Note: the PDK is modified. The flow below ran on IHP SG13G2 with a modified .lib file, in which the cells' delays, pin capacitances and power were randomly rescaled. The results are therefore not those of the original IHP SG13G2. The other PDK files (.lef, .gds, wire RC) are unchanged.

==> config.mk <==
export PLATFORM = ihp-sg13g2
export DESIGN_NAME = mem_arbiter
export DESIGN_NICKNAME = d
export VERILOG_FILES = /design/src/rtl/mem_arbiter_pkg.sv /design/src/rtl/arb_rr2.sv /design/src/rtl/mem_arbiter.sv
export SDC_FILE = /design/constraint.sdc
export NUM_CORES = 1
export LEC_CHECK = 0
export BUFFER_PORTS_ARGS = -buffer_cell sg13g2_buf_2
export CAP_MARGIN = 10
export CORE_ASPECT_RATIO = 1.1
export CORE_UTILIZATION = 30
export DETAILED_ROUTE_END_ITERATION = 7
export GPL_TIMING_DRIVEN = 0
export LIB_FILES = /design/modified/sg13g2_stdcell_typ_1p20V_25C.lib
export REMOVE_ABC_BUFFERS = 1
export SLEW_MARGIN = 40
export SYNTH_ARGS = -nofsm -noshare
export SYNTH_HDL_FRONTEND = slang
export SYNTH_HIERARCHICAL = 1
export SYNTH_SLANG_ARGS = --single-unit
export TNS_END_PERCENT = 10
==> constraint.sdc <==
create_clock -name clk -period 0.92 [get_ports clk]
set_clock_uncertainty 0.15 [all_clocks]
set_input_delay 0.184 -clock clk [delete_from_list [all_inputs] [get_ports clk]]
set_output_delay 0.184 -clock clk [all_outputs]
set_load 0.05 [all_outputs]
==> src/rtl/mem_arbiter_pkg.sv <==
// Shared encodings for the two-master memory arbiter.
package mem_arbiter_pkg;

  // FSM state encodings
  localparam logic [1:0] ARB_IDLE  = 2'd0;
  localparam logic [1:0] ARB_CMD   = 2'd1;
  localparam logic [1:0] ARB_RWAIT = 2'd2;
  localparam logic [1:0] ARB_RRET  = 2'd3;

  // Captured operation encodings
  localparam logic ARB_OP_RD = 1'b0;
  localparam logic ARB_OP_WR = 1'b1;

  // Latency counter width; covers READ_LAT up to 15
  localparam int LAT_CNT_W = 4;

endpackage

==> src/rtl/arb_rr2.sv <==
// Two-way round-robin pick. Purely combinational; the caller owns the
// last-grant pointer and decides when a grant may be issued.
module arb_rr2 (
  input  logic [1:0] req,
  input  logic       last,
  input  logic       enable,
  output logic [1:0] gnt,
  output logic       winner
);

  logic any_gnt;

  // Contention goes to the master not granted last; otherwise the lone requester
  always_comb begin
    winner = req[1];
    if (req == 2'b11) winner = ~last;
  end

  assign any_gnt = enable & (|req);
  assign gnt     = {winner, ~winner} & {2{any_gnt}};

endmodule

==> src/rtl/mem_arbiter.sv <==
// Shares the single-port memory between the CPU port (M0) and the loader (M1).
// One access in flight; registered memory command; fixed-latency read return.
module mem_arbiter
  import mem_arbiter_pkg::*;
#(
  parameter int DATA_W   = 32,
  parameter int ADDR_W   = 32,
  parameter int READ_LAT = 1
) (
  input  logic              clk,
  input  logic              rst,
  input  logic              m0_req_i,
  input  logic              m0_we_i,
  input  logic [ADDR_W-1:0] m0_addr_i,
  input  logic [DATA_W-1:0] m0_wdata_i,
  output logic              m0_gnt_o,
  output logic              m0_rvalid_o,
  output logic [DATA_W-1:0] m0_rdata_o,
  input  logic              m1_req_i,
  input  logic              m1_we_i,
  input  logic [ADDR_W-1:0] m1_addr_i,
  input  logic [DATA_W-1:0] m1_wdata_i,
  output logic              m1_gnt_o,
  output logic              m1_rvalid_o,
  output logic [DATA_W-1:0] m1_rdata_o,
  output logic              memread_o,
  output logic              memwrite_o,
  output logic [ADDR_W-1:0] memaddr_o,
  output logic [DATA_W-1:0] memwdata_o,
  input  logic [DATA_W-1:0] memrdata_i,
  output logic              busy_o
);

  localparam logic [LAT_CNT_W-1:0] LAT_INIT = LAT_CNT_W'(READ_LAT - 1);

  logic [1:0]              state;
  logic                    last;
  logic                    owner;
  logic                    op;
  logic [LAT_CNT_W-1:0]    lat_cnt;
  logic [1:0][DATA_W-1:0]  rdata_q;

  logic [1:0]              req;
  logic [1:0]              gnt;
  logic                    winner;
  logic                    arb_en;
  logic                    gnt_any;
  logic                    sel_we;
  logic [ADDR_W-1:0]       sel_addr;
  logic [DATA_W-1:0]       sel_wdata;

  // Grants only open in IDLE/RRET; gated by reset so nothing leaks out while held
  assign req    = {m1_req_i, m0_req_i};
  assign arb_en = rst & ((state == ARB_IDLE) | (state == ARB_RRET));

  arb_rr2 u_rr (
    .req    (req),
    .last   (last),
    .enable (arb_en),
    .gnt    (gnt),
    .winner (winner)
  );

  assign gnt_any   = |gnt;
  assign sel_we    = winner ? m1_we_i    : m0_we_i;
  assign sel_addr  = winner ? m1_addr_i  : m0_addr_i;
  assign sel_wdata = winner ? m1_wdata_i : m0_wdata_i;

  // Command register: strobes live for exactly the CMD cycle, addr/data hold
  always_ff @(posedge clk or negedge rst) begin
    if (!rst) begin
      memread_o  <= 1'b0;
      memwrite_o <= 1'b0;
      memaddr_o  <= '0;
      memwdata_o <= '0;
      op         <= ARB_OP_RD;
      owner      <= 1'b0;
      last       <= 1'b1;
    end else begin
      memread_o  <= gnt_any & (sel_we == ARB_OP_RD);
      memwrite_o <= gnt_any & (sel_we == ARB_OP_WR);
      if (gnt_any) begin
        memaddr_o  <= sel_addr;
        memwdata_o <= sel_wdata;
        op         <= sel_we;
        owner      <= winner;
        last       <= winner;
      end
    end
  end

  // FSM, read-latency counter and per-master read data capture
  always_ff @(posedge clk or negedge rst) begin
    if (!rst) begin
      state   <= ARB_IDLE;
      lat_cnt <= '0;
      rdata_q <= '0;
    end else begin
      case (state)
        ARB_IDLE, ARB_RRET: state <= gnt_any ? ARB_CMD : ARB_IDLE;
        ARB_CMD: begin
          if (op == ARB_OP_WR) begin
            state <= ARB_IDLE;
          end else begin
            lat_cnt <= LAT_INIT;
            if (READ_LAT > 1) begin
              state <= ARB_RWAIT;
            end else begin
              state          <= ARB_RRET;
              rdata_q[owner] <= memrdata_i;
            end
          end
        end
        default: begin
          // RWAIT: the edge that takes the counter to zero samples memory
          lat_cnt <= lat_cnt - 1'b1;
          if (lat_cnt == LAT_CNT_W'(1)) begin
            state          <= ARB_RRET;
            rdata_q[owner] <= memrdata_i;
          end
        end
      endcase
    end
  end

  assign m0_gnt_o    = gnt[0];
  assign m1_gnt_o    = gnt[1];
  assign m0_rvalid_o = (state == ARB_RRET) & ~owner;
  assign m1_rvalid_o = (state == ARB_RRET) &  owner;
  assign m0_rdata_o  = rdata_q[0];
  assign m1_rdata_o  = rdata_q[1];
  assign busy_o      = (state != ARB_IDLE);

endmodule

==> ihp-sg13g2_excerpts/config.mk <==
# Some lines of ihp-sg13g2/config.mk
# A value set with ?= is a default, which the design's own settings replace.
export DONT_USE_CELLS += \
sg13g2_lgcp_1 \
sg13g2_sighold \
sg13g2_slgcp_1 \
sg13g2_dfrbp_2
export CORE_MARGIN ?= 17.5
export PLACE_DENSITY ?= 0.65
export MIN_ROUTING_LAYER    ?= Metal2
export MAX_ROUTING_LAYER    ?= Metal5
==> ihp-sg13g2_excerpts/tech.lef <==
# Some lines of ihp-sg13g2/lef/sg13g2_tech.lef
LAYER Metal1
  TYPE ROUTING ;
  DIRECTION HORIZONTAL ;
  PITCH 0.42 ;
  WIDTH 0.16 ;
END Metal1
LAYER Metal2
  TYPE ROUTING ;
  DIRECTION VERTICAL ;
  PITCH 0.48 ;
  WIDTH 0.20 ;
END Metal2
LAYER Metal3
  TYPE ROUTING ;
  DIRECTION HORIZONTAL ;
  PITCH 0.42 ;
  WIDTH 0.20 ;
END Metal3
LAYER Metal4
  TYPE ROUTING ;
  DIRECTION VERTICAL ;
  PITCH 0.48 ;
  WIDTH 0.20 ;
END Metal4
LAYER Metal5
  TYPE ROUTING ;
  DIRECTION HORIZONTAL ;
  PITCH 0.42 ;
  WIDTH 0.20 ;
END Metal5
# Some lines of ihp-sg13g2/lef/sg13g2_stdcell.lef
SITE CoreSite
  CLASS CORE ;
  SIZE 0.48 BY 3.78 ;
END CoreSite
==> ihp-sg13g2_excerpts/setRC.tcl <==
# Some lines of ihp-sg13g2/setRC.tcl
# Resistance in kohm and capacitance in pF, per um of wire. Final timing uses extracted values instead.
set_layer_rc -layer Metal2 -resistance 2.53519E-03 -capacitance 1.69121E-04
set_layer_rc -layer Metal3 -resistance 1.54329E-03 -capacitance 1.82832E-04
set_layer_rc -layer Metal4 -resistance 6.31424E-04 -capacitance 1.66454E-04
set_layer_rc -layer Metal5 -resistance 6.84051E-04 -capacitance 8.57431E-05
set_wire_rc -signal -resistance 2.07259E-03 -capacitance 1.73072E-04
set_wire_rc -clock -resistance 2.48603E-03 -capacitance 1.44812E-04
==> ihp-sg13g2_excerpts/modified/cells.lib <==
/* modified .lib: these are not the original PDK's values */
/* An excerpt, not the whole library; the values are the modified ones that the flow read. Cells:
   for some kinds of gate, the type with the most total area after synthesis (run 1). It also covers
   part of the worst setup path after layout (run 1). Delay tables are given for some arcs of that
   path, cut to the rows and columns near its slews and loads. The other tables are samples, cut to
   their first index points. Other cells, attributes and tables are omitted. */
/* /design/modified/sg13g2_stdcell_typ_1p20V_25C.lib (modified) */
library (sg13g2_stdcell_typ_1p20V_25C) {
  delay_model : table_lookup;
  capacitive_load_unit (1,pf);
  leakage_power_unit : "1pW";
  time_unit : "1ns";
  voltage_unit : "1V";
  input_threshold_pct_fall : 50;
  input_threshold_pct_rise : 50;
  nom_voltage : 1.2;
  output_threshold_pct_fall : 50;
  output_threshold_pct_rise : 50;
  slew_lower_threshold_pct_fall : 20;
  slew_lower_threshold_pct_rise : 20;
  slew_upper_threshold_pct_fall : 80;
  slew_upper_threshold_pct_rise : 80;
  power_lut_template (POWER_7x7ds1) {
    variable_1 : input_transition_time;
    variable_2 : total_output_net_capacitance;
  }
  lu_table_template (TIMING_DELAY_7x7ds1) {
    variable_1 : input_net_transition;
    variable_2 : total_output_net_capacitance;
  }
  power_lut_template (passive_POWER_7x1ds1) {
    variable_1 : input_transition_time;
  }
  cell (sg13g2_a21oi_1) {
    area : 9.072;
    cell_leakage_power : 210.638;
    pin (Y) {
      direction : "output";
      function : "!((A1*A2)+B1)";
      max_capacitance : 0.3;
      internal_power () {
        related_pin : "B1";
        rise_power (POWER_7x7ds1) {
          index_1 ("0.0186, 0.0966, 0.174");
          index_2 ("0.001, 0.0234, 0.039");
          values ( \
            "0.00196225, 0.00235377, 0.00231765", \
            "0.00191024, 0.00213601, 0.00217803", \
            "0.00204499, 0.00206903, 0.00212109" \
          );
        }
      }
    }
    pin (A1) {
      direction : "input";
      capacitance : 0.00244128;
    }
    pin (A2) {
      direction : "input";
      capacitance : 0.00247009;
    }
    pin (B1) {
      direction : "input";
      capacitance : 0.00233141;
    }
  }
  cell (sg13g2_a21oi_2) {
    area : 14.5152;
    pin (Y) {
      direction : "output";
      function : "!((A1*A2)+B1)";
      max_capacitance : 0.6;
      timing () {
        related_pin : "A1";
        timing_sense : negative_unate;
        timing_type : combinational;
        cell_rise (TIMING_DELAY_7x7ds1) {
          index_1 ("0.0186, 0.0966");
          index_2 ("0.001, 0.0468, 0.078");
          values ( \
            "0.0286018, 0.119608, 0.180231", \
            "0.0450896, 0.141298, 0.202229" \
          );
        }
      }
    }
    pin (A1) {
      direction : "input";
      capacitance : 0.00470856;
    }
    pin (A2) {
      direction : "input";
      capacitance : 0.00492503;
    }
    pin (B1) {
      direction : "input";
      capacitance : 0.00456849;
    }
  }
  cell (sg13g2_and3_1) {
    area : 12.7008;
    cell_leakage_power : 180.394;
    pin (X) {
      direction : "output";
      function : "(A*B*C)";
      max_capacitance : 0.3;
      timing () {
        related_pin : "A";
        timing_sense : positive_unate;
        timing_type : combinational;
        cell_rise (TIMING_DELAY_7x7ds1) {
          index_1 ("0.0186, 0.0966");
          index_2 ("0.001, 0.0234");
          values ( \
            "0.0719203, 0.132406", \
            "0.09736, 0.158254" \
          );
        }
      }
    }
    pin (A) {
      direction : "input";
      capacitance : 0.00187643;
    }
    pin (B) {
      direction : "input";
      capacitance : 0.00186066;
    }
    pin (C) {
      direction : "input";
      capacitance : 0.00186664;
    }
  }
  cell (sg13g2_buf_16) {
    area : 45.36;
    cell_leakage_power : 1620.91;
    pin (X) {
      direction : "output";
      function : "A";
      max_capacitance : 4.8;
    }
    pin (A) {
      direction : "input";
      capacitance : 0.0151744;
    }
  }
  cell (sg13g2_buf_8) {
    area : 23.5872;
    pin (X) {
      direction : "output";
      function : "A";
      max_capacitance : 2.4;
      timing () {
        related_pin : "A";
        timing_sense : positive_unate;
        timing_type : combinational;
        cell_rise (TIMING_DELAY_7x7ds1) {
          index_1 ("0.0186, 0.0966");
          index_2 ("0.001, 0.1872, 0.312");
          values ( \
            "0.0379919, 0.0875235, 0.117353", \
            "0.0637014, 0.114033, 0.143761" \
          );
        }
        cell_fall (TIMING_DELAY_7x7ds1) {
          index_1 ("0.0186, 0.0966, 0.174");
          index_2 ("0.001, 0.1872");
          values ( \
            "0.0428677, 0.0874371", \
            "0.0681346, 0.113527", \
            "0.0849572, 0.131821" \
          );
        }
      }
    }
    pin (A) {
      direction : "input";
      capacitance : 0.00762354;
    }
  }
  cell (sg13g2_dfrbpq_1) {
    area : 48.9888;
    cell_leakage_power : 781.089;
    pin (Q) {
      direction : "output";
      function : "IQ";
      max_capacitance : 0.3;
    }
    pin (CLK) {
      direction : "input";
      capacitance : 0.0026035;
      internal_power () {
        rise_power (passive_POWER_7x1ds1) {
          index_1 ("0.0186, 0.0966");
          values ( \
            "0.00706995, 0.00682272" \
          );
        }
      }
    }
    pin (D) {
      direction : "input";
      capacitance : 0.00133444;
    }
    pin (RESET_B) {
      direction : "input";
      capacitance : 0.00478146;
    }
    ff (IQ,IQN) {
      clear : "RESET_B'";
      clocked_on : "CLK";
      next_state : "D";
    }
  }
  cell (sg13g2_dfrbpq_2) {
    area : 50.8032;
    pin (Q) {
      direction : "output";
      function : "IQ";
      max_capacitance : 0.6;
      timing () {
        related_pin : "CLK";
        timing_sense : non_unate;
        timing_type : rising_edge;
        cell_fall (TIMING_DELAY_7x7ds1) {
          index_1 ("0.0186, 0.0966");
          index_2 ("0.001, 0.0468");
          values ( \
            "0.123429, 0.169585", \
            "0.151236, 0.197339" \
          );
        }
      }
    }
    pin (CLK) {
      direction : "input";
      capacitance : 0.00261232;
    }
    pin (D) {
      direction : "input";
      capacitance : 0.00133788;
    }
    pin (RESET_B) {
      direction : "input";
      capacitance : 0.00482288;
    }
    ff (IQ,IQN) {
      clear : "RESET_B'";
      clocked_on : "CLK";
      next_state : "D";
    }
  }
  cell (sg13g2_inv_1) {
    area : 5.4432;
    cell_leakage_power : 63.6332;
    pin (Y) {
      direction : "output";
      function : "!(A)";
      max_capacitance : 0.3;
      timing () {
        related_pin : "A";
        timing_sense : negative_unate;
        timing_type : combinational;
        cell_rise (TIMING_DELAY_7x7ds1) {
          index_1 ("0.0186, 0.0966");
          index_2 ("0.001, 0.0234, 0.039");
          values ( \
            "0.0137783, 0.0568809, 0.0858518", \
            "0.0266884, 0.0853439, 0.115469" \
          );
        }
      }
    }
    pin (A) {
      direction : "input";
      capacitance : 0.00237998;
    }
  }
  cell (sg13g2_mux2_1) {
    area : 18.144;
    cell_leakage_power : 445.874;
    pin (X) {
      direction : "output";
      function : "(!S*A0)+(S*A1)";
      max_capacitance : 0.3;
      timing () {
        related_pin : "A0";
        timing_sense : positive_unate;
        timing_type : combinational;
        cell_rise (TIMING_DELAY_7x7ds1) {
          index_1 ("0.0186, 0.0966, 0.174");
          index_2 ("0.001, 0.0234");
          values ( \
            "0.0800954, 0.151691", \
            "0.1161, 0.188033", \
            "0.1406, 0.213439" \
          );
        }
      }
      internal_power () {
        related_pin : "S";
        rise_power (POWER_7x7ds1) {
          index_1 ("0.0186, 0.0966, 0.174");
          index_2 ("0.001, 0.0234, 0.039");
          values ( \
            "0.00907677, 0.00945737, 0.00948487", \
            "0.00898543, 0.00934673, 0.00940513", \
            "0.00895423, 0.00924473, 0.00930633" \
          );
        }
      }
    }
    pin (A0) {
      direction : "input";
      capacitance : 0.00264152;
    }
    pin (A1) {
      direction : "input";
      capacitance : 0.00274038;
    }
    pin (S) {
      direction : "input";
      capacitance : 0.00479779;
    }
  }
  cell (sg13g2_nand2_1) {
    area : 7.2576;
    cell_leakage_power : 133.243;
    pin (Y) {
      direction : "output";
      function : "!(A*B)";
      max_capacitance : 0.3;
      timing () {
        related_pin : "A";
        timing_sense : negative_unate;
        timing_type : combinational;
        cell_rise (TIMING_DELAY_7x7ds1) {
          index_1 ("0.0186, 0.0966, 0.174");
          index_2 ("0.001, 0.0234");
          values ( \
            "0.0159026, 0.0608022", \
            "0.0305939, 0.0906591", \
            "0.0379255, 0.114316" \
          );
        }
      }
    }
    pin (A) {
      direction : "input";
      capacitance : 0.00222217;
    }
    pin (B) {
      direction : "input";
      capacitance : 0.00229315;
    }
  }
  cell (sg13g2_nor2b_1) {
    area : 9.072;
    cell_leakage_power : 200.597;
    pin (Y) {
      direction : "output";
      function : "!(A+!B_N)";
      max_capacitance : 0.3;
      timing () {
        related_pin : "A";
        timing_sense : negative_unate;
        timing_type : combinational;
        cell_rise (TIMING_DELAY_7x7ds1) {
          index_1 ("0.0186, 0.0966, 0.174");
          index_2 ("0.001, 0.0234, 0.039");
          values ( \
            "0.0367349, 0.174812, 0.268586", \
            "0.0605843, 0.211494, 0.305389", \
            "0.073441, 0.246274, 0.341649" \
          );
        }
      }
    }
    pin (A) {
      direction : "input";
      capacitance : 0.00230955;
    }
    pin (B_N) {
      direction : "input";
      capacitance : 0.00179008;
    }
  }
  cell (sg13g2_o21ai_1) {
    area : 9.072;
    cell_leakage_power : 130.439;
    pin (Y) {
      direction : "output";
      function : "!((A1+A2)*B1)";
      max_capacitance : 0.3;
      timing () {
        related_pin : "A1";
        timing_sense : negative_unate;
        timing_type : combinational;
        cell_rise (TIMING_DELAY_7x7ds1) {
          index_1 ("0.0186, 0.0966, 0.174");
          index_2 ("0.001, 0.0234, 0.039");
          values ( \
            "0.05481, 0.183374, 0.271407", \
            "0.0781856, 0.209946, 0.298211", \
            "0.0933849, 0.232687, 0.321275" \
          );
        }
      }
    }
    pin (A1) {
      direction : "input";
      capacitance : 0.00286582;
    }
    pin (A2) {
      direction : "input";
      capacitance : 0.00283951;
    }
    pin (B1) {
      direction : "input";
      capacitance : 0.00272819;
    }
  }
  cell (sg13g2_or2_1) {
    area : 9.072;
    pin (X) {
      direction : "output";
      function : "(A+B)";
      max_capacitance : 0.3;
      timing () {
        related_pin : "B";
        timing_sense : positive_unate;
        timing_type : combinational;
        cell_fall (TIMING_DELAY_7x7ds1) {
          index_1 ("0.0186, 0.0966");
          index_2 ("0.001, 0.0234");
          values ( \
            "0.0559106, 0.0980168", \
            "0.0766851, 0.119354" \
          );
        }
      }
    }
    pin (A) {
      direction : "input";
      capacitance : 0.00237;
    }
    pin (B) {
      direction : "input";
      capacitance : 0.00220524;
    }
  }
  cell (sg13g2_or3_1) {
    area : 12.7008;
    cell_leakage_power : 225.558;
    pin (X) {
      direction : "output";
      function : "(A+B+C)";
      max_capacitance : 0.3;
    }
    pin (A) {
      direction : "input";
      capacitance : 0.00249046;
    }
    pin (B) {
      direction : "input";
      capacitance : 0.00242652;
    }
    pin (C) {
      direction : "input";
      capacitance : 0.00230696;
    }
  }
}
# results with the modified .lib
Word-level counts from Yosys, hierarchy flattened --
Index checks and enable logic that the tools add are counted.
Storage, ports and cells: flip-flop bits (word level) 139, input port bits 166, output and inout bits 135, word-level logic and storage cells 58
Cells by class: add/subtract/negate cells 1, magnitude comparators 2, eq/ne operators 5, muxes and demuxes 16, bitwise logic cells 13, reduce and logical (&&, ||, !) cells 10
Operators by type and width (count):
- 64-bit 2-to-1 mux | 2
- 64-bit one-hot mux with 2 select lines | 1
- 32-bit 2-to-1 mux | 3
- 64-bit bitwise mux | 1
- 32-bit demux with 1-bit select | 1
- 4-bit one-hot mux with 2 select lines | 1
- 1-bit bitwise AND | 6
- 2-bit OR reduction | 3
- 1-bit inverter | 5
- 2-bit equality test, second input constant | 2
- 4-bit by 1-bit equality test with 1-bit output, second input constant | 1
- 2-bit 2-to-1 mux | 2
- 4-bit 2-to-1 mux | 1
- 2-bit one-hot mux with 2 select lines | 1
- 2-bit nonzero test | 2
- 4-bit by 1-bit subtractor with 4-bit output, second input constant | 1
- 1-bit 2-to-1 mux | 3
- 3-bit AND reduction | 1
- 3-bit nonzero test | 1
- 2-bit bitwise AND | 1
- 2-bit by 1-bit equality test with 1-bit output, second input constant | 1
- 2-bit zero test | 1
- 1-bit by 2-bit < comparator with 1-bit output, second input constant | 1
- 2-bit != test, second input constant | 1
- 4 further kinds | 4

Depth between registers and ports, before layout --
Gate-level depths: netlist (run 1).
depth after elaboration 8, gate-level depth with buffers 10, gate-level depth less buffers 8

Hierarchy --
Netlist (run 1), hierarchy kept.
By module, submodules not included:
- mem_arbiter | times used 1, cells an instance 553, area an instance 11267.4 sq um, seq. area each 6809.4 sq um
- arb_rr2 | times used 1, cells an instance 6, area an instance 54.4 sq um, seq. area each 0.0 sq um

Worst setup path before layout (run 1) --
OpenSTA, ideal clock, no wires.
path kind reg-to-reg, start reg state[1], end reg owner, setup time 0.086 ns, arrival 1.100 ns, data required time 0.684 ns, setup slack -0.416 ns, cell stages (with the launch flop) 11, buffers on the path 4, period minus slack after synthesis 1.336 ns, path through dfrbpq_1 > buf_1 > or2_1 > a21oi_1 > nand2_1 > a21oi_1 > nor2_1 > buf_1 > buf_1 > buf_1 > a21o_1
On the way: cells in the longest elaborated chain, start to end 6, elaborated cells on any way between the ends 7, those cells by class eq/ne (1); bitwise (4); reduce/logical (2)
Ends and longest elaborated chain:
- start, declared | RTL line mem_arbiter.sv:36 | logic [1:0] state;
- start signal, assigned | RTL line mem_arbiter.sv:100 | ARB_IDLE, ARB_RRET: state <= gnt_any ? ARB_CMD : ARB_IDLE;
- 2-bit equality test or 2-bit zero test (tied branches) | RTL line mem_arbiter.sv:54 | assign arb_en = rst & ((state == ARB_IDLE) | (state == ARB_RRET));
- 1-bit OR * | RTL line mem_arbiter.sv:54
- 1-bit bitwise AND * | RTL line mem_arbiter.sv:54
- via arb_en | RTL line mem_arbiter.sv:46 | logic arb_en;
- 1-bit bitwise AND * | RTL line arb_rr2.sv:19 | assign any_gnt = enable & (|req);
- 2-bit bitwise AND * | RTL line arb_rr2.sv:20 | assign gnt = {winner, ~winner} & {2{any_gnt}};
- via m0_gnt_o | RTL line mem_arbiter.sv:16 | output logic m0_gnt_o,
- 2-bit OR reduction * | RTL line mem_arbiter.sv:64 | assign gnt_any = |gnt;
- end signal, assigned | RTL line mem_arbiter.sv:86 | owner <= winner;
- end, declared | RTL line mem_arbiter.sv:38 | logic owner;
The timed path passes the listed nets; every way through them passes the cells marked *. A chain may end at the register's enable or synchronous reset.

Worst setup path in the final report (run 1) --
start reg state[0], end out m1_gnt_o
On the way: cells in the longest elaborated chain, start to end 5, elaborated cells on any way between the ends 6, those cells by class eq/ne (1); bitwise (4); reduce/logical (1)
Ends and longest elaborated chain:
- 2-bit equality test or 2-bit zero test (tied branches) | RTL line mem_arbiter.sv:54
- 1-bit OR * | RTL line mem_arbiter.sv:54
- 1-bit bitwise AND * | RTL line mem_arbiter.sv:54
- via arb_en | RTL line mem_arbiter.sv:46
- 1-bit bitwise AND * | RTL line arb_rr2.sv:19
- 2-bit bitwise AND * | RTL line arb_rr2.sv:20
- end, declared | RTL line mem_arbiter.sv:23 | output logic m1_gnt_o,
Marks and branches as above.

Use of the excerpt's cells after synthesis (run 1) --
Instances and area:
- dfrbpq_1 | count 139, total area 6809.4 sq um
- mux2_1 | count 66, total area 1197.5 sq um
- a21oi_1 | count 74, total area 671.3 sq um
- o21ai_1 | count 69, total area 626.0 sq um
- nor2b_1 | count 67, total area 607.8 sq um
- nand2_1 | count 67, total area 486.3 sq um
- buf_16 | count 7, total area 317.5 sq um
- inv_1 | count 6, total area 32.7 sq um
- buf_8 | count 1, total area 23.6 sq um
- and3_1 | count 1, total area 12.7 sq um
- or3_1 | count 1, total area 12.7 sq um
- or2_1 | count 1, total area 9.1 sq um
- other types (14) | count 60, total area 515.3 sq um
- all cells | count 559, total area 11321.8 sq um

Slew, load and delay along the final worst setup path (run 1) --
Loads are pin plus wire capacitance. Wire resistance can move a delay away from a plain table lookup.
Launch: path kind reg-to-output, launch clock arrival 0.2225 ns
Arcs:
- dfrbpq_2 | timing arc CLK to Q, edge in and out rise to fall, wire delay to the input 0.0000 ns, input transition 0.0163 ns, fanout 2, output load 0.0139 pF, arc delay 0.1356 ns, arrival at the output 0.3581 ns
- buf_8 | timing arc A to X, edge in and out fall to fall, wire delay to the input 0.0002 ns, input transition 0.0255 ns, fanout 4, output load 0.0182 pF, arc delay 0.0492 ns, arrival at the output 0.4074 ns
- or2_1 | timing arc B to X, edge in and out fall to fall, wire delay to the input 0.0004 ns, input transition 0.0152 ns, fanout 2, output load 0.0093 pF, arc delay 0.0706 ns, arrival at the output 0.4783 ns
- a21oi_2 | timing arc A1 to Y, edge in and out fall to rise, wire delay to the input 0.0001 ns, input transition 0.0292 ns, fanout 2, output load 0.0148 pF, arc delay 0.0584 ns, arrival at the output 0.5368 ns
- and3_1 | timing arc A to X, edge in and out rise to rise, wire delay to the input 0.0004 ns, input transition 0.0570 ns, fanout 2, output load 0.0146 pF, arc delay 0.1212 ns, arrival at the output 0.6584 ns
- buf_8 | timing arc A to X, edge in and out rise to rise, wire delay to the input 0.0002 ns, input transition 0.0601 ns, fanout 1, output load 0.0643 pF, arc delay 0.0676 ns, arrival at the output 0.7261 ns
End of the path: arrival 0.7283 ns, data required time 0.5860 ns, setup slack -0.1423 ns

# results with the modified .lib
==> results of run 1 <==
[where the power goes]
| group | total (mW) | switching [mW] | internal (mW) |
|---|---|---|---|
| logic | 12.1 | 7.38 | 4.75 |
| clock network | 7.12 | 2.11 | 5.01 |
| registers | 8.62 | 0.888 | 7.74 |
| total | 27.9 | 10.4 | 17.5 |
[final timing paths]
check	start	end	slack [ns]	cells after the start
setup / recovery	state[0]$_DFFE_PN0P_	m1_gnt_o	-0.14	5
hold / removal	m1_addr_i[5]	memaddr_o[5]$_DFFE_PN0P_	0.006	3
setup reg to reg	state[0]$_DFFE_PN0P_	state[0]$_DFFE_PN0P_	-0.12	11
hold reg to reg	op$_DFFE_PN0P_	op$_DFFE_PN0P_	0.04	2
max in group asynchronous	rst	m0_rdata_o[0]$_DFFE_PN0P_	0.20	4
min in group asynchronous	rst	state[0]$_DFFE_PN0P_	0.04	2
[metal layers]
layer	up-vias	global-route usage
Metal3	167	0.141
Metal2	2925	0.209
Metal4	0	0.00131
Metal5	-	0
Metal1	3103	-
[cell type report]
| cell class | instances | area share |
|---|---|---|
| clock inverter | 11 | 0.00312 |
| multi-input combinational | 371 | 0.206 |
| clock buffer | 49 | 0.0783 |
| inverter | 7 | 0.00274 |
| timing repair buffer | 532 | 0.355 |
| sequential | 139 | 0.355 |
[state kept, by name (all words and copies together) (netlist names)]
register    count
last            1
lat_cnt         4
m0_rdata_o     32
m1_rdata_o     32
memaddr_o      32
memread_o       1
memwdata_o     32
memwrite_o      1
op              1
owner           1
state           2
[through the flow]
| step | hold WS [ns] | instance area [um2] | setup slack (ns) | util | setup TNS (ns) |
|---|---|---|---|---|---|
| detailed placement | 0.0410 | 14100 | -0.871 | 0.380 | -85.56 |
| finish | 0.00571 | 19200 | -0.142 | 0.519 | -8.05 |
| CTS | 0.000476 | 18900 | -0.176 | 0.511 | -8.59 |
| floorplan | 0.0320 | 10700 | -2.50 | - | -192.66 |
| global placement | 0.0402 | 13400 | -4.43 | 0.363 | -447.70 |
| global route | 0.000228 | 19200 | -0.201 | 0.519 | -15.72 |
[placed cells by master, fill, tap and decap left out, drive strengths merged]
master / n
nor4: 2
nor3: 1
buf: 450
nand2: 68
and3: 1
nor2: 12
nor2b: 67
nand2b: 3
dlygate4sd3: 131
or3: 1
nand3: 1
and2: 1
inv: 18
a21o: 3
or2: 1
o21ai: 69
mux2: 66
dfrbpq: 139
a21oi: 74
a22oi: 1
[timing repair]
| item | 4_1_cts | 5_1_grt |
|---|---|---|
| hold endpoints to repair | 129 | 1 |
| pin swaps | 53 | 18 |
| endpoints found under the setup margin | 139 | 139 |
| setup buffers | 16 | 5 |
| hold buffers | 130 | 1 |
| resized for setup | 163 | 40 |
[critical path, cell delays in order, from the launching register on]
cell,delay (ns)
dfrbpq_2,0.14
buf_8,0.05
or2_1,0.07
a21oi_2,0.06
and3_1,0.12
buf_8,0.07
[cells by family (layout without fill, tap and decap cells)]
logic type,after synthesis,after routing,synth area share
muxes,66,66,0.106
and+or+nand+nor,158,158,0.116
DFF,139,139,0.601
buffers and inverters,49,599,0.0579
AOI/OAI and AO/OA,147,147,0.119
==> impl_metrics.env, run 1 <==
export IMPL_final_nets=1266
export IMPL_avgSynthCellArea_um2=20.3
export IMPL_antenna_found_initial=0
export IMPL_start_util=0.306
export IMPL_relSlewSlack=0.926
export IMPL_arrival_ns=0.73
export IMPL_yosys_cell_types_count=26
export IMPL_ys_ff_latch=139
export IMPL_cts_buffers=49
export IMPL_peakVddDrop_v=0.0263
export IMPL_period_share=1.15
export IMPL_drc=0
export IMPL_drv_cap=0
export IMPL_htreeDepth=5
export IMPL_critPathMaxFanout=4
export IMPL_cts_reportedPaths_clkPinSlew_ns=0.02
export IMPL_yosysTopAreaCell="dfrbpq_1"
export IMPL_hold_viol_final=0
export IMPL_critPathCaptureType="output pin"
export IMPL_grt_ovfl_total=0
export IMPL_synth_cells=559
export IMPL_crit_type="flip-flop to output pin"
export IMPL_clockBufferDepth=3
export IMPL_antenna_left=0
export IMPL_die_area_um2=52600
export IMPL_fin_ws_ns=-0.142
export IMPL_syn_area_um2=11300
export IMPL_seq_area_um2=6820
export IMPL_yosysSeqAreaShare=0.601
export IMPL_gp_congestion=0.600
export IMPL_final_instance_count_excl_fill=1109
export IMPL_wl_metal3_mm=15.8
export IMPL_hpwl_mm=23.4
export IMPL_grt_pass1_wl_mm=50.9
export IMPL_drive_gt1_frac=0.401
export IMPL_leakage_nw=1660
export IMPL_synth_ff_type="dfrbpq_1"
export IMPL_synth_top_area_share=0.601
export IMPL_syn_to_final_growth_pct=69.7
export IMPL_root_buffer="buf_8"
export IMPL_rows=53
export IMPL_yosysMostFrequentCell="dfrbpq_1"
export IMPL_viasPerCell=5.59
export IMPL_port_buffers=300
export IMPL_die_width_um=220
export IMPL_diodes=0
export IMPL_route_top_layer_used="Metal4"
export IMPL_outcome="finished, violations left"
export IMPL_rsz0062_at_grt="true"
export IMPL_min_path_type="input pin to flip-flop"
export IMPL_final_max_slew_viol_count=0
export IMPL_grt_max_degree=17
export IMPL_clock_latency_ns=0.22
export IMPL_vias=6195
export IMPL_clock_sinks=139
export IMPL_power_density_nw_per_um2=1450
export IMPL_ys_warn_count=4
export IMPL_startpoint_type="flip-flop"
export IMPL_die_h_um=239
export IMPL_setup_viol_count_final=137
export IMPL_drt_first_iter_violations=459
export IMPL_max_slew_worst_pin_slew_ns=0.186
export IMPL_dr_wl_metal4_um=960
export IMPL_cts_tree="built"
export IMPL_min_period_ns=1.06
export IMPL_drv_fanout=1
export IMPL_ys_top_cells_by_area="dfrbpq_1, mux2_1, a21oi_1"
export IMPL_dr_pass1_iters=4
export IMPL_io_pins=301
export IMPL_multi_input_area_um2=3960
export IMPL_core_um2=37000
export IMPL_finalWirelength_mm=34.9
export IMPL_first_global_vias=6559
export IMPL_track_usage=0.0862
export IMPL_max_freq_mhz=941
export IMPL_power_mw=27.9
export IMPL_metal2_length_mm=18.2
export IMPL_taps=0
export IMPL_failed_checks="fanout limit, setup timing"
export IMPL_fillCellCount=1918
export IMPL_synth_commonest_cells="dfrbpq_1, a21oi_1, o21ai_1, nand2_1, nor2b_1"
export IMPL_placedCellCount=902
export IMPL_critPathRequiredTime_ns=0.59
export IMPL_wl_per_cell_um=31.5
No activity file was read; power rests on OpenSTA's default activity.
==> inputs of run 2 (changes only) <==
CAP_MARGIN = unset   (was 10)
CTS_BUF_LIST = sg13g2_buf_16   (was unset)
# results with the modified .lib
==> run 2 against run 1 <==
Net effect: the flow still finishes with violations (fanout limit, setup timing); sequential power about the same; sequential cell count did not move; non-clock buffer count is 85 lower; sequential share of layout area grew 1.9 points; critical path depth up 1; largest power group unchanged; highest routed layer unchanged.
==> impl_metrics.env, run 2 (synthesis gave the netlist of run 1 again) <==
export IMPL_rows=53
export IMPL_first_global_vias=5986
export IMPL_cts_reportedPaths_clkPinSlew_ns=0.01
export IMPL_pre_cts_ws_ns=-0.871
export IMPL_period_share=1.12
export IMPL_arrival_ns=0.97
export IMPL_rr_startpoint="lat_cnt[1]$_DFFE_PN0P_"
export IMPL_final_util=0.493
export IMPL_root_buffer="buf_16"
export IMPL_rsz0062_at_grt="true"
export IMPL_vias=5579
export IMPL_grt_max_degree=17
export IMPL_drv_cap=0
export IMPL_drive_gt1_frac=0.426
export IMPL_port_buffers=300
export IMPL_final_common_cell="buf_2"
export IMPL_peakVddDrop_v=0.0178
export IMPL_diodes=0
export IMPL_min_path_type="input pin to asynchronous set/reset pin"
export IMPL_ff2ff_path_depth=6
export IMPL_track_usage=0.0762
export IMPL_io_pins=301
export IMPL_min_period_ns=1.03
export IMPL_syn_to_final_growth_pct=61.1
export IMPL_antenna_left=0
export IMPL_critPathCaptureType="flip-flop"
export IMPL_power_density_nw_per_um2=1640
export IMPL_cts_buffers=49
export IMPL_failed_checks="fanout limit, setup timing"
export IMPL_hpwl_mm=23.4
export IMPL_wl_per_cell_um=30.4
export IMPL_critPathRequiredTime_ns=0.85
export IMPL_leakage_nw=1710
export IMPL_antenna_found_initial=0
export IMPL_clock_sinks=139
export IMPL_placedCellCount=902
export IMPL_drv_fanout=1
export IMPL_start_util=0.306
export IMPL_layout_common_cells="buf_2, dfrbpq_1, a21oi_1, o21ai_1"
export IMPL_core_um2=37000
export IMPL_htreeDepth=5
export IMPL_relSlewSlack=0.925
export IMPL_timing_rr_end="m1_rdata_o[28]$_DFFE_PN0P_"
export IMPL_die_width_um=220
export IMPL_clock_latency_ns=0.17
export IMPL_power_mw=29.9
export IMPL_startpoint_type="flip-flop"
export IMPL_drc=0
export IMPL_drt_first_iter_violations=253
export IMPL_final_instance_count_excl_fill=1024
export IMPL_die_area_um2=52600
export IMPL_clockBufferDepth=3
export IMPL_max_slew_worst_pin_slew_ns=0.187
export IMPL_setup_viol_count_final=129
export IMPL_grt_ovfl_total=0
export IMPL_grt_pass1_wl_mm=45.2
export IMPL_rrSetupSlack_ns=-0.11
export IMPL_max_freq_mhz=966
export IMPL_final_nets=1181
export IMPL_taps=0
export IMPL_crit_type="flip-flop to flip-flop"
export IMPL_cts_tree="built"
export IMPL_fin_ws_ns=-0.115
export IMPL_viasPerCell=5.45
export IMPL_critPathMaxFanout=8
export IMPL_dr_pass1_iters=4
export IMPL_finalWirelength_mm=31.2
export IMPL_die_h_um=239
export IMPL_final_max_slew_viol_count=0
export IMPL_outcome="finished, violations left"
export IMPL_gp_congestion=0.600
export IMPL_hold_viol_final=0
==> run 2: changes by cell type in the layout (fill, tap and decap cells not counted), sizes merged <==
cell and delta:
dlygate4sd3 -80, buf -5
==> run 2: cell type report <==
cell class | count | area (um2)
Clock inverter | 11 | 59.9
Sequential cell | 139 | 6820
Timing Repair Buffer | 447 | 5150
Fill cell | 2026 | 18800
Inverter | 7 | 52.6
Clock buffer | 49 | 2220
Multi-Input combinational cell | 371 | 3930
==> run 2: repair_timing <==
action,CTS,global route
pin swaps,38,12
cloned,0,0
resized for setup,132,34
setup endpoints to repair,139,139
setup buffers,13,3
hold buffers,47,4
endpoints found under the hold margin,51,4
==> run 2: per-layer routing <==
| layer | wire [um] | global-route usage |
|---|---|---|
| Metal2 | 16100 | 0.177 |
| Metal5 | 0 | 0 |
| Metal3 | 14700 | 0.131 |
| Metal4 | 262 | 0 |
==> run 2: worst max-delay path by stage <==
stage                                start                    endpoint
CTS                   state[0]$_DFFE_PN0P_        state[0]$_DFFE_PN0P_
floorplan             state[1]$_DFFE_PN0P_        state[0]$_DFFE_PN0P_
finish              lat_cnt[1]$_DFFE_PN0P_  m1_rdata_o[28]$_DFFE_PN0P_
global placement                       rst           owner$_DFFE_PN0P_
detailed placement                     rst   memwdata_o[0]$_DFFE_PN0P_
global route          state[0]$_DFFE_PN0P_                    m1_gnt_o
==> run 2: worst max-delay path, stage by stage, from the launching register on <==
cell and delay (ns):
dfrbpq_2 0.14, nor4_2 0.18, buf_2 0.09, a21o_2 0.10
buf_8 0.07, buf_16 0.05, mux2_1 0.16
==> run 2: report_power, final <==
part           internal (mW)  switching, mW
clock                   7.52           2.48
sequential              7.74          0.888
combinational           4.14           7.14
total                   19.4           10.5
==> run 2: metrics by stage <==
step | hold slack (ns) | setup TNS (ns) | area (um2)
after floorplan | 0.0320 | -192.66 | 10700
after CTS | 0.000155 | -10.93 | 18000
after global placement | 0.0402 | -447.70 | 13400
after global routing | 0.00197 | -13.67 | 18200
after detailed placement | 0.0410 | -85.56 | 14100
final | 0.0172 | -7.74 | 18200
==> inputs of run 3 (changes only) <==
clock period = 1 ns   (was 0.92 ns; I/O delays follow)
# results with the modified .lib
==> run 3 against run 2 <==
Net effect: the flow still finishes with violations (fanout limit, setup timing); total power shrank 8.0%; sequential share of layout area grew 1.3 points; first-iteration DRC count shrank 5.9%; clock power shrank 8%; clock-buffer cell count is the same; cell count shrank 3.6%; combinational power shrank 8%; die area is the same; worst setup slack gained 0.069 ns; global-route usage shrank 0.22 points; critical path type is now flip-flop to output pin; largest cell class unchanged; highest routed layer unchanged.
==> impl_metrics.env, run 3 (synthesis gave the netlist of run 1 again) <==
export IMPL_clock_latency_ns=0.17
export IMPL_die_area_um2=52600
export IMPL_hpwl_mm=23.4
export IMPL_finalWirelength_mm=30.2
export IMPL_relSlewSlack=0.927
export IMPL_first_global_vias=5790
export IMPL_start_util=0.306
export IMPL_io_pins=301
export IMPL_power_density_nw_per_um2=1560
export IMPL_critPathRequiredTime_ns=0.65
export IMPL_final_nets=1144
export IMPL_drt_first_iter_violations=238
export IMPL_fin_ws_ns=-0.0454
export IMPL_rows=53
export IMPL_leakage_nw=1730
export IMPL_root_buffer="buf_16"
export IMPL_metal2_length_mm=15.5
export IMPL_critPathCaptureType="output pin"
export IMPL_power_mw=27.5
export IMPL_wl_metal3_mm=14.6
export IMPL_min_path_type="input pin to flip-flop"
export IMPL_placedCellCount=902
export IMPL_critPathMaxFanout=4
export IMPL_grt_max_degree=17
export IMPL_viasPerCell=5.39
export IMPL_rrSetupSlack_ns=-0.03
export IMPL_rsz0062_at_grt="true"
export IMPL_final_instance_count_excl_fill=987
export IMPL_max_slew_worst_pin_slew_ns=0.184
export IMPL_htreeDepth=5
export IMPL_period_share=1.05
export IMPL_drive_gt1_frac=0.441
export IMPL_outcome="finished, violations left"
export IMPL_final_util=0.476
export IMPL_final_max_slew_viol_count=0
export IMPL_syn_to_final_growth_pct=55.6
export IMPL_core_um2=37000
export IMPL_wl_per_cell_um=30.6
export IMPL_gp_congestion=0.600
export IMPL_clock_sinks=139
export IMPL_diodes=0
export IMPL_crit_type="flip-flop to output pin"
export IMPL_dr_wl_metal4_um=75
export IMPL_track_usage=0.0740
export IMPL_final_common_cell="buf_2"
export IMPL_fillCellCount=2104
export IMPL_peakVddDrop_v=0.0212
export IMPL_die_h_um=239
export IMPL_drv_cap=0
export IMPL_grt_pass1_wl_mm=43.7
export IMPL_port_buffers=300
export IMPL_startpoint_type="flip-flop"
export IMPL_die_width_um=220
export IMPL_min_period_ns=1.05
export IMPL_clockBufferDepth=3
export IMPL_drc=0
export IMPL_dr_pass1_iters=4
export IMPL_cts_buffers=49
export IMPL_whs_ns=0.0242
export IMPL_layout_common_cells="buf_2, dfrbpq_1, a21oi_1, o21ai_1"
export IMPL_setup_viol_count_final=48
export IMPL_grt_ovfl_total=0
export IMPL_drv_fanout=1
export IMPL_cts_reportedPaths_clkPinSlew_ns=0.01
export IMPL_max_freq_mhz=957
export IMPL_hold_viol_final=0
export IMPL_arrival_ns=0.70
export IMPL_taps=0
export IMPL_antenna_found_initial=0
export IMPL_pre_cts_ws_ns=-0.807
export IMPL_antenna_left=0
export IMPL_vias=5322
export IMPL_failed_checks="fanout limit, setup timing"
export IMPL_cts_tree="built"
run 3: final cells by class:
class,count,area (um2),area share
timing repair buffer,410,4540,0.258
multi-input combinational,371,3930,0.223
sequential,139,6820,0.387
inverter,7,50.8,0.00288
clock inverter,11,59.9,0.00340
clock buffer,49,2220,0.126
run 3: path summary, 6_finish.rpt:
path | start | cells after the start | to
worst max-delay path | state[0]$_DFFE_PN0P_ | 6 | m1_gnt_o
worst min-delay path | m1_wdata_i[6] | 3 | memwdata_o[6]$_DFFE_PN0P_
worst max register to register | lat_cnt[0]$_DFFE_PN0P_ | 7 | m1_rdata_o[4]$_DFFE_PN0P_
worst min register to register | op$_DFFE_PN0P_ | 2 | op$_DFFE_PN0P_
max in group asynchronous | rst | 4 | m0_rdata_o[1]$_DFFE_PN0P_
min in group asynchronous | rst | 2 | state[0]$_DFFE_PN0P_
run 3: stage by stage:
stage / setup TNS, ns / area (um2)
CTS: -1.95 / 17300
detailed placement: -72.96 / 14100
finish: -0.504 / 17600
global placement: -429.11 / 13400
floorplan: -181.88 / 10700
global route: -3.78 / 17600
run 3: power by group:
group          total (mW)  switching, mW  internal (mW)
clock network        9.19           2.27           6.92
logic                10.4           6.57           3.86
registers            7.89          0.773           7.12
run 3: layer usage:
metal	up-vias	GRT usage	share of wire
Metal1	2872	-	-
Metal5	-	0	0
Metal4	0	0	0.0025
Metal3	16	0.131	0.48
Metal2	2434	0.168	0.51
run 3: timing repair:
action	in CTS	in global routing
endpoints found under the hold margin	5	2
hold buffers	5	1
pin swaps	39	11
gates resized for setup	127	40
setup buffers	12	13
endpoints found under the setup margin	138	123
run 3: worst max-delay path, cell delays in order, from the launching register on:
cell      delay, ns
dfrbpq_2       0.13
buf_8          0.05
or2_1          0.07
a21oi_2        0.06
and3_1         0.10
buf_2          0.05
buf_8          0.05
